<file path="config.mk">
export PLATFORM = asap7
export DESIGN_NAME = wb_unit_flat
export DESIGN_NICKNAME = d
export VERILOG_FILES = /design/src/rtl/wb_unit_if.sv /design/src/rtl/wb_unit.sv /design/src/flat_wrapper.sv
export SDC_FILE = /design/constraint.sdc
export NUM_CORES = 1
export LEC_CHECK = 0
export ABC_AREA = 0
export BUFFER_PORTS_ARGS = -buffer_cell BUFx4_ASAP7_75t_R
export CORE_ASPECT_RATIO = 1.5
export CORE_MARGIN = 1
export CORE_UTILIZATION = 55
export CORNER = TC
export CTS_BUF_LIST = BUFx8_ASAP7_75t_R BUFx16f_ASAP7_75t_R
export DETAILED_ROUTE_END_ITERATION = 8
export GPL_TIMING_DRIVEN = 0
export PLACE_DENSITY_LB_ADDON = 0.15
export SLEW_MARGIN = 20
export SYNTH_ARGS = -nofsm -noshare
export SYNTH_HDL_FRONTEND = slang
export SYNTH_SLANG_ARGS = --single-unit
</file>
<file path="constraint.sdc">
# times in ps, capacitances in fF
create_clock -name clk -period 530 [get_ports clk]
set_input_delay 26.5 -clock clk [delete_from_list [all_inputs] [get_ports clk]]
set_output_delay 26.5 -clock clk [all_outputs]
set_load 2 [all_outputs]
</file>
<file path="src/rtl/wb_unit_if.sv">
// Writeback-stage bus bundle.
// Groups the memory-stage slot (in_*), the long-latency result port (late_*) and the
// register-file write port (wb_*). The master side drives slots and late results and
// sees the ready signals and the write port. The slave side is wb_unit.
// Register-field encodings shared by the stage and its drivers are defined here.

`ifndef WB_UNIT_DEFINES
`define WB_UNIT_DEFINES
`define REG_ADDR_W      5
`define REG_W_SRC_WIDTH 2
`define REG_W_DST_WIDTH 2
`define REG_W_SRC_ALU   2'b00
`define REG_W_SRC_MEM   2'b01
`define REG_W_SRC_PCA4  2'b10
`define REG_W_DST_RD    2'b00
`define REG_W_DST_RT    2'b01
`define REG_W_DST_R31   2'b10
`endif

interface wb_unit_if #(
  parameter int unsigned W = 32
);
  // Memory-stage slot
  logic                         in_valid;
  logic                         in_ready;
  logic                         flush;
  logic                         reg_write_en;
  logic [`REG_W_SRC_WIDTH-1:0]  reg_write_src;
  logic [`REG_W_DST_WIDTH-1:0]  reg_write_dst;
  logic [`REG_ADDR_W-1:0]       rd;
  logic [`REG_ADDR_W-1:0]       rt;
  logic [W-1:0]                 alu_result;
  logic [W-1:0]                 mem_data;
  logic [W-1:0]                 pc;
  logic [1:0]                   mem_size;
  logic                         mem_signed;
  logic [1:0]                   mem_addr_lo;
  // Long-latency result port
  logic                         late_valid;
  logic                         late_ready;
  logic [`REG_ADDR_W-1:0]       late_addr;
  logic [W-1:0]                 late_data;
  // Register-file write port
  logic                         wb_en;
  logic [`REG_ADDR_W-1:0]       wb_addr;
  logic [W-1:0]                 wb_data;

  modport master (
    output in_valid, flush, reg_write_en, reg_write_src, reg_write_dst, rd, rt,
           alu_result, mem_data, pc, mem_size, mem_signed, mem_addr_lo,
           late_valid, late_addr, late_data,
    input  in_ready, late_ready, wb_en, wb_addr, wb_data
  );

  modport slave (
    input  in_valid, flush, reg_write_en, reg_write_src, reg_write_dst, rd, rt,
           alu_result, mem_data, pc, mem_size, mem_signed, mem_addr_lo,
           late_valid, late_addr, late_data,
    output in_ready, late_ready, wb_en, wb_addr, wb_data
  );
endinterface

</file>
<file path="src/rtl/wb_unit.sv">
// Registered MIPS32 writeback stage.
// Holds one MEM/WB slot (address and data already resolved, loads already aligned and
// extended) and a small FIFO of long-latency results. A fixed-priority arbiter gives
// the single register-file write port to the stage slot first, then to the FIFO head.
// Ports:
//   clk  - clock
//   rst  - asynchronous active-high reset
//   bus  - wb_unit_if.slave: memory-stage slot in, late results in, write port out

module wb_unit #(
  parameter int unsigned W          = 32,
  parameter int unsigned LATE_DEPTH = 4
) (
  input logic       clk,
  input logic       rst,
  wb_unit_if.slave  bus
);

  localparam int unsigned AW = `REG_ADDR_W;
  localparam int unsigned PW = $clog2(LATE_DEPTH);
  localparam int unsigned CW = PW + 1;

  // Stage register
  logic          r_valid;
  logic [AW-1:0] r_addr;
  logic [W-1:0]  r_data;

  // Late-result FIFO
  logic [AW-1:0] r_fifo_addr [LATE_DEPTH];
  logic [W-1:0]  r_fifo_data [LATE_DEPTH];
  logic [PW-1:0] r_wr_ptr;
  logic [PW-1:0] r_rd_ptr;
  logic [CW-1:0] r_count;

  logic          w_full;
  logic          w_empty;
  logic          w_push;
  logic          w_pop;
  logic [AW-1:0] w_addr;
  logic [W-1:0]  w_data;
  logic [W-1:0]  w_load;
  logic [7:0]    w_byte;
  logic [15:0]   w_half;
  logic          w_slot_writes;

  assign w_full  = (r_count == CW'(LATE_DEPTH));
  assign w_empty = (r_count == '0);

  assign bus.in_ready   = !w_full;
  assign bus.late_ready = !w_full;

  // Destination resolution
  always_comb begin
    w_addr = '0;
    case (bus.reg_write_dst)
      `REG_W_DST_RD:  w_addr = bus.rd;
      `REG_W_DST_RT:  w_addr = bus.rt;
      `REG_W_DST_R31: w_addr = AW'(31);
      default:        w_addr = '0;
    endcase
  end

  // Little-endian load lane select and extension
  always_comb begin
    w_byte = 8'h00;
    unique case (bus.mem_addr_lo)
      2'd0: w_byte = bus.mem_data[7:0];
      2'd1: w_byte = bus.mem_data[15:8];
      2'd2: w_byte = bus.mem_data[23:16];
      2'd3: w_byte = bus.mem_data[31:24];
    endcase
    w_half = bus.mem_addr_lo[1] ? bus.mem_data[31:16] : bus.mem_data[15:0];
    case (bus.mem_size)
      2'b10:   w_load = bus.mem_signed ? {{(W-8){w_byte[7]}}, w_byte}
                                       : {{(W-8){1'b0}}, w_byte};
      2'b01:   w_load = bus.mem_signed ? {{(W-16){w_half[15]}}, w_half}
                                       : {{(W-16){1'b0}}, w_half};
      default: w_load = bus.mem_data;
    endcase
  end

  // Data resolution
  always_comb begin
    w_data = '0;
    case (bus.reg_write_src)
      `REG_W_SRC_ALU:  w_data = bus.alu_result;
      `REG_W_SRC_MEM:  w_data = w_load;
      `REG_W_SRC_PCA4: w_data = bus.pc + W'(4);
      default:         w_data = '0;
    endcase
  end

  // Non-writing slots are folded into valid=0 so the arbiter only checks one bit.
  assign w_slot_writes = bus.in_valid && !bus.flush && bus.reg_write_en && (w_addr != '0);

  always_ff @(posedge clk or posedge rst) begin
    if (rst) begin
      r_valid <= 1'b0;
      r_addr  <= '0;
      r_data  <= '0;
    end else if (!w_full) begin
      r_valid <= w_slot_writes;
      r_addr  <= w_addr;
      r_data  <= w_data;
    end else begin
      // Bubble while the FIFO is full so it can drain; upstream holds its slot.
      r_valid <= 1'b0;
    end
  end

  // Address-0 late results are acknowledged but never stored.
  assign w_push = bus.late_valid && !w_full && (bus.late_addr != '0);
  assign w_pop  = !r_valid && !w_empty;

  always_ff @(posedge clk) begin
    if (w_push) begin
      r_fifo_addr[r_wr_ptr] <= bus.late_addr;
      r_fifo_data[r_wr_ptr] <= bus.late_data;
    end
  end

  always_ff @(posedge clk or posedge rst) begin
    if (rst) begin
      r_wr_ptr <= '0;
      r_rd_ptr <= '0;
      r_count  <= '0;
    end else begin
      if (w_push) r_wr_ptr <= r_wr_ptr + 1'b1;
      if (w_pop)  r_rd_ptr <= r_rd_ptr + 1'b1;
      if (w_push && !w_pop)      r_count <= r_count + 1'b1;
      else if (w_pop && !w_push) r_count <= r_count - 1'b1;
    end
  end

  // Fixed-priority write-port arbiter
  always_comb begin
    bus.wb_en   = 1'b0;
    bus.wb_addr = '0;
    bus.wb_data = '0;
    if (r_valid) begin
      bus.wb_en   = 1'b1;
      bus.wb_addr = r_addr;
      bus.wb_data = r_data;
    end else if (!w_empty) begin
      bus.wb_en   = 1'b1;
      bus.wb_addr = r_fifo_addr[r_rd_ptr];
      bus.wb_data = r_fifo_data[r_rd_ptr];
    end
  end

endmodule

</file>
<file path="src/flat_wrapper.sv">
// flat-port wrapper written by rule: the top's interface ports become plain ports
module wb_unit_flat 
#(
  parameter int unsigned W          = 32,
  parameter int unsigned LATE_DEPTH = 4
)
  (clk, rst, bus_in_valid, bus_flush, bus_reg_write_en, bus_reg_write_src, bus_reg_write_dst, bus_rd, bus_rt, bus_alu_result, bus_mem_data, bus_pc, bus_mem_size, bus_mem_signed, bus_mem_addr_lo, bus_late_valid, bus_late_addr, bus_late_data, bus_in_ready, bus_late_ready, bus_wb_en, bus_wb_addr, bus_wb_data);
  wb_unit_if #(.W(W)) bus_i ();
  input logic clk;
  input logic rst;
  input wire logic [$bits(bus_i.in_valid)-1:0] bus_in_valid;
  input wire logic [$bits(bus_i.flush)-1:0] bus_flush;
  input wire logic [$bits(bus_i.reg_write_en)-1:0] bus_reg_write_en;
  input wire logic [$bits(bus_i.reg_write_src)-1:0] bus_reg_write_src;
  input wire logic [$bits(bus_i.reg_write_dst)-1:0] bus_reg_write_dst;
  input wire logic [$bits(bus_i.rd)-1:0] bus_rd;
  input wire logic [$bits(bus_i.rt)-1:0] bus_rt;
  input wire logic [$bits(bus_i.alu_result)-1:0] bus_alu_result;
  input wire logic [$bits(bus_i.mem_data)-1:0] bus_mem_data;
  input wire logic [$bits(bus_i.pc)-1:0] bus_pc;
  input wire logic [$bits(bus_i.mem_size)-1:0] bus_mem_size;
  input wire logic [$bits(bus_i.mem_signed)-1:0] bus_mem_signed;
  input wire logic [$bits(bus_i.mem_addr_lo)-1:0] bus_mem_addr_lo;
  input wire logic [$bits(bus_i.late_valid)-1:0] bus_late_valid;
  input wire logic [$bits(bus_i.late_addr)-1:0] bus_late_addr;
  input wire logic [$bits(bus_i.late_data)-1:0] bus_late_data;
  output wire logic [$bits(bus_i.in_ready)-1:0] bus_in_ready;
  output wire logic [$bits(bus_i.late_ready)-1:0] bus_late_ready;
  output wire logic [$bits(bus_i.wb_en)-1:0] bus_wb_en;
  output wire logic [$bits(bus_i.wb_addr)-1:0] bus_wb_addr;
  output wire logic [$bits(bus_i.wb_data)-1:0] bus_wb_data;
  assign bus_i.in_valid = bus_in_valid;
  assign bus_i.flush = bus_flush;
  assign bus_i.reg_write_en = bus_reg_write_en;
  assign bus_i.reg_write_src = bus_reg_write_src;
  assign bus_i.reg_write_dst = bus_reg_write_dst;
  assign bus_i.rd = bus_rd;
  assign bus_i.rt = bus_rt;
  assign bus_i.alu_result = bus_alu_result;
  assign bus_i.mem_data = bus_mem_data;
  assign bus_i.pc = bus_pc;
  assign bus_i.mem_size = bus_mem_size;
  assign bus_i.mem_signed = bus_mem_signed;
  assign bus_i.mem_addr_lo = bus_mem_addr_lo;
  assign bus_i.late_valid = bus_late_valid;
  assign bus_i.late_addr = bus_late_addr;
  assign bus_i.late_data = bus_late_data;
  assign bus_in_ready = bus_i.in_ready;
  assign bus_late_ready = bus_i.late_ready;
  assign bus_wb_en = bus_i.wb_en;
  assign bus_wb_addr = bus_i.wb_addr;
  assign bus_wb_data = bus_i.wb_data;
  wb_unit #(.W(W), .LATE_DEPTH(LATE_DEPTH)) u_core (.clk(clk), .rst(rst), .bus(bus_i));
endmodule
</file>
Yosys cells after proc, flatten, opt, wreduce, memory -nomap -nowiden
Memory sizes are Yosys's and may differ from the RTL's.
Index checks and enable logic that the tools add are counted.
{"block": "op_classes", "n_eq_ne": 10, "addsub": 5, "n_reduce_logical": 21, "muxes": 18}
{"op": "32-bit two-way mux", "n": 4}
{"op": "32-bit one-hot mux with 3 select lines", "n": 1}
{"op": "32-bit one-hot mux with 2 select lines", "n": 1}
{"op": "32-bit by 3-bit adder with 32-bit output (second input constant)", "n": 1}
{"op": "8-bit one-hot mux with 4 select lines", "n": 1}
{"op": "16-bit two-way mux", "n": 1}
{"op": "5-bit one-hot mux with 3 select lines", "n": 1}
{"op": "2-bit == test (second input constant)", "n": 5}
{"op": "5-bit two-way mux", "n": 2}
{"op": "5-bit nonzero test", "n": 2}
{"op": "2-bit by 1-bit == test with 1-bit output (second input constant)", "n": 4}
{"op": "1-bit logical AND", "n": 8}
{"op": "1-bit logical NOT", "n": 6}
{"op": "2-bit logical NOT", "n": 3}
{"op": "3-bit two-way mux", "n": 2}
{"op": "1-bit two-way mux", "n": 5}
{"op": "2-bit by 1-bit adder with 2-bit output (second input constant)", "n": 2}
{"op": "3-bit by 1-bit adder with 3-bit output (second input constant)", "n": 1}
{"op": "3-bit == test (second input constant)", "n": 1}
{"op": "3-bit logical NOT", "n": 1}
{"op": "3-bit by 1-bit subtractor with 3-bit output (second input constant)", "n": 1}
{"op": "2-bit nonzero test", "n": 1}
{"block": "totals", "n_memories": 2, "word_cells": 62, "ram_bits": 148, "output_inout_bits": 40, "ff_bits": 45, "inputBits": 158}
{"memory": "u_core.r_fifo_data", "words": 4, "width": 32, "read_ports": 1, "rd_ports_with_merged_regs": 0, "write_ports": 1, "line": "wb_unit.sv:30", "text": "logic [W-1:0] r_fifo_data [LATE_DEPTH];"}
{"memory": "u_core.r_fifo_addr", "words": 4, "width": 5, "read_ports": 1, "rd_ports_with_merged_regs": 0, "write_ports": 1, "line": "wb_unit.sv:29", "text": "logic [AW-1:0] r_fifo_addr [LATE_DEPTH];"}

Depth between registers and ports, before layout
Gate-level depths: netlist (run 1).
{"block": "logic_depth", "word_depth": 8, "mapped_depth": 8, "depth_no_buf": 6}

Worst setup path before layout (run 1)
No wires, ideal clock.
{"block": "synth_path", "path_type": "reg-to-reg", "start": "register u_core.r_count[0]", "end": "memory u_core.r_fifo_data[2][20]", "path_stages_with_launch": 9, "arrival_ps": 287.3, "path_buffers": 3, "setup_slack_ps": 236.8, "t_required_ps": 524.2, "synth_period_minus_slack_ps": 293.2, "setup_ps": 5.8, "cell_sequence": "DFFASRHQNx1 -> NAND2x1 -> OA211x2 -> BUFx3 -> AND3x1 -> BUFx3 -> BUFx3 -> NOR2x1 -> AO21x1"}
{"block": "synth_between", "elab_chain_cells": 6}
{"element": "start, declared", "line": "wb_unit.sv:33", "text": "logic [CW-1:0] r_count;"}
{"element": "start signal, assigned", "line": "wb_unit.sv:130", "text": "if (w_push && !w_pop) r_count <= r_count + 1'b1;"}
{"element": "start signal, assigned", "line": "wb_unit.sv:131", "text": "else if (w_pop && !w_push) r_count <= r_count - 1'b1;"}
{"element": "3-bit == test", "line": "wb_unit.sv:46", "text": "assign w_full = (r_count == CW'(LATE_DEPTH));"}
{"element": "1-bit logical NOT", "line": "wb_unit.sv:112", "text": "assign w_push = bus.late_valid && !w_full && (bus.late_addr != '0);"}
{"element": "1-bit logical AND (2 in series)", "line": "wb_unit.sv:112"}
{"element": "1-bit two-way mux", "line": "wb_unit.sv:116", "text": "if (w_push) begin"}
{"element": "1-bit two-way mux (not written as such)", "line": "wb_unit.sv:118", "text": "r_fifo_data[r_wr_ptr] <= bus.late_data;"}
{"element": "end, declared", "line": "wb_unit.sv:30"}
No other way between the ends.

Worst setup path in the final report (run 1)
{"block": "layout_path", "start": "register u_core.r_count[0]", "end": "output bus_late_ready"}
{"block": "layout_between", "elab_chain_cells": 2}
{"element": "3-bit == test", "line": "wb_unit.sv:46"}
{"element": "1-bit logical NOT", "line": "wb_unit.sv:50", "text": "assign bus.late_ready = !w_full;"}
{"element": "end, declared", "line": "flat_wrapper.sv:28", "text": "output wire logic [$bits(bus_i.late_ready)-1:0] bus_late_ready;"}
No other way between the ends.

==> results.json, run 1 <==
{
  "status": "finished, final reports clean",
  "drive_above_1_share_pct": 41.6,
  "port_buffers": 196,
  "slew_headroom_pct": 68.6,
  "fin_skew_ps": 14.4,
  "grt_max_degree": 26,
  "initial_core_util_pct": 55.8,
  "worstPathArrival_ps": 412,
  "clkSinkCount": 193,
  "critPathCaptureType": "output port",
  "min_path_cells": 4,
  "n_antenna_cell": 0,
  "worstSkewPairLatency_ps": 83,
  "netlist_instances": 1288,
  "clk_pin_slew_ps": 14,
  "tightest_slew_ps": 101,
  "cp_max_fo": 11,
  "fin_crit_sh_pct": 82.7,
  "hold_viol": 0,
  "max_freq_mhz": 2280,
  "drc": 0,
  "numCtsBuffers": 17,
  "hold_end": "u_core.r_data[28]",
  "fillers": 1636,
  "grtUsageTotal_pct": 13.8,
  "num-nets-final": 1798,
  "ant_nets": 0,
  "first_pass_iters": 4,
  "viasPerCell": 7.36,
  "wl_mm": 4.27,
  "cts_tree": "done",
  "ys_warn_count": 1,
  "placedCellCount": 1683,
  "final_util_pct": 69.9,
  "ys_types": 38,
  "min_from": "bus_pc[28]",
  "ir_drop_v": 0.00573,
  "power_density_nw_per_um2": 13200,
  "grt_pass1_vias": 12200,
  "grt-ovfl-total": 0,
  "io_pins": 198,
  "die_area_sq_um": 368,
  "holdCritPathClass": "input port to register",
  "maxCapViolations": 0,
  "rows": 77,
  "worst_slack_ps": 91.5,
  "dr_wl_m4_um": 443,
  "wl_m3_mm": 2.26,
  "cp-start-kind": "register",
  "seq_area_frac_synth_pct": 37.3,
  "async_flop_share_pct": 23.3,
  "slew_violations": 0,
  "period_minus_slack_ps": 438,
  "cts-htree-levels": 4,
  "die_x_um": 16.0,
  "finalSetupViolCount": 0,
  "holdWs_ps": 5.05,
  "cts_setup_buffers": 0,
  "vias": 13300,
  "preCtsSetupSlack_ps": 182,
  "stdcell_count": 1807,
  "avgSynthCellArea_sq_um": 0.125,
  "total_leakage_power_nw": 166,
  "r2r_start": "u_core.r_count[0]",
  "criticalPathCategory": "register to output port",
  "cts_buffer_depth": 2,
  "finalSetupTns_ps": 0,
  "grt_pass1_wl_mm": 6.41,
  "r2r-end": "u_core.r_fifo_data[2][0]",
  "area_delta_synth_final_pct": 25.3,
  "root_buffer": "BUFx8",
  "dieHeight_um": 23.0,
  "routedWlPerCell_um": 2.36,
  "r2r_cells": 8,
  "wl_m2_mm": 1.39,
  "rrSetupSlack_ps": 186,
  "synth_ff_type": "DFFHQNx1",
  "ys_ff_latch": 193,
  "core_sq_um": 290,
  "rsz0062_at_grt": "false",
  "drt-initial-drc-count": 360,
  "synth.cell_area_sq_um": 162,
  "gp_congestion": 0.630,
  "crit_required_ps": 503,
  "hpwl_mm": 3.35
}
cells by family (layout without fill, tap and decap cells):
group / Yosys count / count (layout) / synth area share, %
compound gates: 468 / 468 / 30.3
xor+xnor: 31 / 31 / 3.13
flops: 193 / 193 / 37.3
buf+inv: 212 / 533 / 7.73
simple gates: 383 / 383 / 21.5
other cells: 1 / 45 / 0.0271
flip-flops by register name (all words and copies together) (netlist names):
name,flops
u_core.r_fifo_data,128
u_core.r_data,32
u_core.r_fifo_addr,20
u_core.r_addr,5
u_core.r_count,3
u_core.r_rd_ptr,2
u_core.r_wr_ptr,2
u_core.r_valid,1
synth_stat cells (2+ instances only):
cell type | instances | share of area, %
INVx1 | 114 | 3.1
AND5x1 | 7 | 0.51
XNOR2x2 | 11 | 1.1
OA21x2 | 91 | 5.7
AND3x1 | 32 | 1.7
OA211x2 | 49 | 3.5
NOR2x1 | 160 | 8.7
DFFASRHQNx1 | 45 | 11
AND2x2 | 77 | 4.2
AO21x1 | 237 | 13
AO222x2 | 10 | 1.1
DFFHQNx1 | 148 | 27
OAI22x1 | 37 | 3.3
AO32x1 | 5 | 0.36
OR4x1 | 6 | 0.38
NAND2x1 | 60 | 3.2
BUFx6f | 2 | 0.18
AND5x2 | 2 | 0.36
OR3x1 | 19 | 1.0
XOR2x2 | 14 | 1.4
BUFx3 | 15 | 0.81
XOR2x1 | 6 | 0.65
OA33x2 | 4 | 0.36
AND4x1 | 11 | 0.70
BUFx2 | 80 | 3.6
AND4x2 | 4 | 0.29
OA22x2 | 2 | 0.18
AO22x1 | 6 | 0.49
AO221x1 | 25 | 2.3
worst max-delay path, cell delays in order (launching register included):
cell and delay [ps]:
DFFASRHQNx1 74, NAND2x1 44, NOR2x1 21, BUFx2 36, INVx1 49, BUFx2 50
BUFx2 26, BUFx4 24
how the worst max path moves through the flow:
stage | startpoint | to | cells past startpoint
after floorplan | u_core.r_count[0] | u_core.r_fifo_data[2][20] | 8
after global placement | u_core.r_count[0] | bus_late_ready | 7
after detailed placement | u_core.r_count[0] | bus_late_ready | 7
after CTS | u_core.r_count[0] | bus_late_ready | 7
after global routing | u_core.r_count[0] | bus_late_ready | 7
final | u_core.r_count[0] | bus_late_ready | 7
per-layer routing:
metal | up-vias | GRT usage, %
M1 | 5104 | -
M5 | 2 | 4.03
M3 | 996 | 30.7
M4 | 151 | 3.23
M2 | 7054 | 28.9
M6 | 0 | 0
M7 | - | 0
stage by stage:
| step | cell area [sq um] | power, mW |
|---|---|---|
| finish | 202 | 2.66 |
| global route | 202 | 2.74 |
| CTS | 202 | 2.66 |
| detailed placement | 188 | 2.23 |
| global placement | 188 | 2.21 |
| floorplan | 163 | 1.91 |
final cells by class:
class | instances | area [sq um] | share of cell area (%)
Timing Repair Buffer | 289 | 27.0 | 13.4
Tap cell | 154 | 4.49 | 2.22
Multi-Input combinational cell | 882 | 88.8 | 43.9
Clock inverter | 11 | 1.28 | 0.634
Tie cell | 45 | 1.97 | 0.972
Sequential cell | 193 | 60.2 | 29.7
Buffer | 97 | 7.44 | 3.67
Inverter | 115 | 5.06 | 2.50
Clock buffer | 21 | 6.15 | 3.04
power by group:
part / internal, mW / leakage [nW] / switching, mW
sequential: 0.751 / 41.6 / 0.137
clock: 0.254 / 10.7 / 0.180
combinational: 0.730 / 114 / 0.609
total: 1.74 / 166 / 0.926
repair_timing:
action / 4_1_cts / 5_1_grt
resized for setup: 0 / 0
endpoints found under the hold margin: 174 / 6
hold buffers: 86 / 6
placed cells by master (no fill, tap or decap), drive strengths merged:
cell       instances
OA21              91
DFFHQN           148
OAI22             37
CKINVDC            2
AND2              77
XOR2              20
NAND3              1
AND4              15
BUF              407
AND5               9
AND3              34
XNOR2             11
NOR2             160
NAND2             60
AO22               6
AO221             25
OR2                1
OA22               2
INV              124
OR4                6
OR5                1
OAI21              1
OA33               4
OA211             49
AO32               6
TIEHI             45
OR3               19
DFFASRHQN         45
AO21             237
AO222             10
(Power assumes the default switching activity.)
==> inputs of run 2 (changes only) <==
clock period = 410 ps   (was 530 ps; I/O delays follow)
==> results.json, run 2 (synthesized netlist as in run 1, its figures left out) <==
{
  "grt_max_degree": 26,
  "final_cell_mix": "AO21x1, BUFx4, BUFx2",
  "cts_buffer_depth": 2,
  "period_minus_slack_ps": 393,
  "fin_crit_sh_pct": 95.9,
  "gp_congestion": 0.630,
  "reg_top3": "u_core.r_fifo_data (128), u_core.r_data (32), u_core.r_fifo_addr (20)",
  "finalSetupViolCount": 0,
  "criticalPathCategory": "register to output port",
  "root_buffer": "BUFx8",
  "holdCritPathClass": "input port to register",
  "power_switching_mw": 1.20,
  "cp-start-kind": "register",
  "hpwl_mm": 3.35,
  "fin_skew_ps": 12.7,
  "swShare_pct": 34.8,
  "ant_nets": 0,
  "n_antenna_cell": 0,
  "drive_above_1_share_pct": 42.5,
  "worst_slack_ps": 17.0,
  "dieHeight_um": 23.0,
  "num-nets-final": 1819,
  "status": "finished, final reports clean",
  "rows": 77,
  "total_leakage_power_nw": 168,
  "drc": 0,
  "cp_max_fo": 10,
  "power_frac_seq_pct": 33.2,
  "preCtsSetupSlack_ps": 68.4,
  "first_pass_iters": 4,
  "p_clk_share_pct": 16.2,
  "largest_register_ffs": 128,
  "die_x_um": 16.0,
  "io_pins": 198,
  "max_freq_mhz": 2540,
  "area_delta_synth_final_pct": 26.4,
  "ir_drop_v": 0.00745,
  "clkSinkCount": 193,
  "viasPerCell": 7.39,
  "worstPathArrival_ps": 373,
  "grt_pass1_wl_mm": 6.43,
  "initial_core_util_pct": 55.8,
  "hold_viol": 0,
  "critPathCaptureType": "output port",
  "tightest_slew_ps": 84.9,
  "slew_violations": 0,
  "drt-initial-drc-count": 411,
  "core_sq_um": 290,
  "crit_required_ps": 390,
  "grt_pass1_vias": 12200,
  "rsz0062_at_grt": "false",
  "numCtsBuffers": 17,
  "wl_mm": 4.30,
  "cts-htree-levels": 4,
  "power_density_nw_per_um2": 16900,
  "p_int_mw": 2.25,
  "power_frac_comb_pct": 50.6,
  "finalSetupTns_ps": 0,
  "port_buffers": 196,
  "final_common_cell": "AO21x1",
  "worstSkewPairLatency_ps": 82,
  "clk_pin_slew_ps": 14,
  "maxCapViolations": 0,
  "vias": 13500,
  "grt-ovfl-total": 0,
  "slew_headroom_pct": 73.5,
  "routedWlPerCell_um": 2.35,
  "largest_register": "u_core.r_fifo_data",
  "grtUsageTotal_pct": 13.9,
  "die_area_sq_um": 368,
  "cts_tree": "done"
}
run 2: cell types whose count changed in the layout (fill, tap and decap cells not counted):
cell     previous run  this run
BUFx3              15        18
NAND2x2             0         1
BUFx4f              0         2
INVx2               5         6
NAND2x1            60        59
BUFx2             172       188
INVx1             113       112
run 2: cell type report:
class | count | area (sq um)
tie cells | 45 | 1.97
multi-input cells | 882 | 88.9
flip-flops and latches | 193 | 60.2
plain buffers | 96 | 7.45
clock buffers | 21 | 6.15
clock inverters | 11 | 1.28
repair buffers | 311 | 28.7
inverters | 115 | 5.07
well taps | 154 | 4.49
fillers | 1617 | 85.5
run 2: power groups by stage:
stage	clock network (mW)	registers, mW	logic (mW)
finish	0.561	1.15	1.75
global route	0.579	1.16	1.82
CTS	0.562	1.15	1.74
detailed placement	0	1.16	1.71
global placement	0	1.16	1.70
floorplan	0	1.15	1.32
run 2: worst max-delay path, stage by stage (launching register included):
cell and delay (ps):
DFFASRHQNx1 72, AND2x2 35, AO21x1 21, BUFx2 26
BUFx2 43, BUFx4f 39, OAI22x1 20, BUFx4 30
run 2: layer usage:
layer | routed length [um] | track usage, %
M7 | 0 | 0
M6 | 0 | 0
M5 | 168 | 3.95
M4 | 421 | 3.17
M3 | 2300 | 30.9
M2 | 1410 | 29.0
run 2: through the flow:
stage                     power (mW)  cell area, sq um  instances  utilization [%]  hold WS (ps)
after detailed placement        2.88               188       1683             65.0          51.9
after CTS                       3.45               203       1812             70.0         0.118
final                           3.46               204       1828             70.5          2.60
after global placement          2.86               188       1682             64.9          56.0
after global routing            3.56               204       1828             70.5         0.145
after floorplan                 2.46               163       1332                -          28.7
run 2: path summary, 6_finish.rpt:
path / start / end / slack (ps) / depth (start not counted)
max: u_core.r_count[0] / bus_wb_data[24] / 17 / 7
min: bus_late_data[9] / u_core.r_fifo_data[2][9] / 3 / 4
max reg2reg: u_core.r_count[1] / u_core.r_valid / 68 / 9
min reg2reg: u_core.r_fifo_data[0][20] / u_core.r_fifo_data[0][20] / 70 / 2
max in group asynchronous: rst / u_core.r_data[1] / 324 / 6
min in group asynchronous: rst / u_core.r_data[26] / 9 / 5
run 2: what timing repair did:
| item | in CTS | in global routing |
|---|---|---|
| pin swaps | 0 | 0 |
| hold buffers | 97 | 14 |
| setup buffers | 0 | 3 |
| gates resized for setup | 1 | 5 |
| hold endpoints to repair | 182 | 20 |
| endpoints found under the setup margin | 2 | 21 |
==> inputs of run 3 (changes only) <==
CORE_ASPECT_RATIO = not set   (was 1.5)
SKIP_CTS_REPAIR_TIMING = 1   (was not set)
==> results.json, run 3 (synthesized netlist as in run 1, its figures left out) <==
{
  "holdWs_ps": -1.47,
  "initial_core_util_pct": 55.7,
  "num-nets-final": 1819,
  "finalSetupViolCount": 0,
  "rows": 63,
  "wl_m2_mm": 1.46,
  "max_freq_mhz": 2500,
  "first_pass_iters": 4,
  "power_density_nw_per_um2": 17000,
  "fin_skew_ps": 16.6,
  "routedWlPerCell_um": 2.37,
  "fin_crit_sh_pct": 97.4,
  "final_cell_mix": "AO21x1, BUFx4, BUFx2",
  "clkSinkCount": 193,
  "numCtsBuffers": 17,
  "slew_violations": 0,
  "r2r_cells": 9,
  "cts_tree": "done",
  "ant_nets": 0,
  "holdCritPathClass": "input port to register",
  "min_path_cells": 4,
  "hpwl_mm": 3.23,
  "period_minus_slack_ps": 399,
  "io_pins": 198,
  "total_leakage_power_nw": 168,
  "worstSkewPairLatency_ps": 87,
  "cp_max_fo": 10,
  "core_sq_um": 290,
  "worst_slack_ps": 10.6,
  "drive_above_1_share_pct": 42.5,
  "worstPathArrival_ps": 379,
  "cp-start-kind": "register",
  "wl_m3_mm": 2.06,
  "critPathCaptureType": "output port",
  "r2r_start": "u_core.r_count[0]",
  "largest_register_ffs": 128,
  "hold_viol": 9,
  "cts_buffer_depth": 2,
  "criticalPathCategory": "register to output port",
  "wl_mm": 4.27,
  "gp_congestion": 0.611,
  "largest_register": "u_core.r_fifo_data",
  "drc": 0,
  "stdcell_count": 1800,
  "cts-htree-levels": 4,
  "placedCellCount": 1655,
  "status": "complete, but fails checks",
  "maxCapViolations": 0,
  "dr_wl_m4_um": 576,
  "clk_pin_slew_ps": 17,
  "viasPerCell": 7.56,
  "tightest_slew_ps": 81.9,
  "drt-initial-drc-count": 378,
  "ir_drop_v": 0.00729,
  "crit_required_ps": 390,
  "rrSetupSlack_ps": 63,
  "reg_top3": "u_core.r_fifo_data (128), u_core.r_data (32), u_core.r_fifo_addr (20)",
  "slew_headroom_pct": 74.4,
  "die_x_um": 19.1,
  "grt_pass1_vias": 11800,
  "die_area_sq_um": 366,
  "grt_pass1_wl_mm": 6.24,
  "area_delta_synth_final_pct": 26.2,
  "preCtsSetupSlack_ps": 65.2,
  "r2r-end": "u_core.r_fifo_data[3][24]",
  "hold_end": "u_core.r_fifo_data[1][29]",
  "violations": "negative hold slack",
  "final_common_cell": "AO21x1",
  "min_from": "bus_late_data[29]",
  "grt_max_degree": 26,
  "dieHeight_um": 19.1,
  "grt-ovfl-total": 0,
  "vias": 13600,
  "grtUsageTotal_pct": 13.6,
  "root_buffer": "BUFx8",
  "port_buffers": 196,
  "n_antenna_cell": 0,
  "rsz0062_at_grt": "false"
}
## run 3: cell count changes in the layout (fill, tap and decap cells not counted)
| cell | before | now |
|---|---|---|
| BUFx16f | 18 | 17 |
| BUFx8 | 4 | 1 |
| CKINVDCx6p67 | 0 | 3 |
| CKINVDCx8 | 1 | 0 |
| INVx2 | 6 | 3 |
| INVx3 | 5 | 1 |
| INVx5 | 1 | 4 |
| INVx6 | 0 | 4 |
| INVx8 | 0 | 2 |
## run 3: report_power, final
| group | leakage, nW | switching, mW | total [mW] | internal [mW] |
|---|---|---|---|---|
| combinational | 116 | 0.793 | 1.75 | 0.953 |
| sequential | 41.6 | 0.180 | 1.15 | 0.970 |
| clock | 10.7 | 0.261 | 0.564 | 0.303 |
| total | 168 | 1.23 | 3.46 | 2.23 |
## run 3: cell type report
| type | count | area [sq um] |
|---|---|---|
| inverters | 115 | 5.07 |
| well taps | 126 | 3.67 |
| clock buffers | 17 | 5.31 |
| fillers | 1581 | 86.4 |
| flip-flops and latches | 193 | 60.2 |
| plain buffers | 97 | 7.57 |
| tie cells | 45 | 1.97 |
| repair buffers | 310 | 28.6 |
| clock inverters | 15 | 2.61 |
| multi-input cells | 882 | 88.9 |
## run 3: metal layers
layer	vias up	part of all wire (%)	global-route usage (%)
M2	7208	34	31.7
M6	0	0	0
M1	5146	-	-
M7	-	0	0
M4	156	13	3.62
M3	1093	48	27.5
M5	0	4.1	3.72
## run 3: critical path: stages (launching register included)
cell         delay [ps]
DFFASRHQNx1          65
BUFx2                39
BUFx2                51
NAND2x1              14
OA211x2              38
INVx1                10
OA21x2               24
OAI22x1              14
BUFx4                33
## run 3: worst max-delay path by stage
stage	from	end	slack [ps]	cells past startpoint
after floorplan	u_core.r_count[0]	u_core.r_fifo_data[2][20]	117	8
after global placement	u_core.r_count[0]	bus_late_ready	70	7
after detailed placement	u_core.r_count[0]	bus_late_ready	65	7
after CTS	u_core.r_count[0]	bus_late_ready	-24	7
after global routing	u_core.r_rd_ptr[1]	bus_wb_addr[2]	0.9	8
final	u_core.r_rd_ptr[1]	bus_wb_addr[2]	11	8
## run 3: through the flow
step | total power, mW | TNS [ps] | cell area (sq um) | util [%]
global placement | 2.86 | 0 | 187 | 64.5
global route | 3.57 | 0 | 204 | 70.2
floorplan | 2.46 | 0 | 163 | -
finish | 3.46 | 0 | 204 | 70.2
detailed placement | 2.88 | 0 | 187 | 64.6
CTS | 3.43 | -34.3 | 195 | 67.3
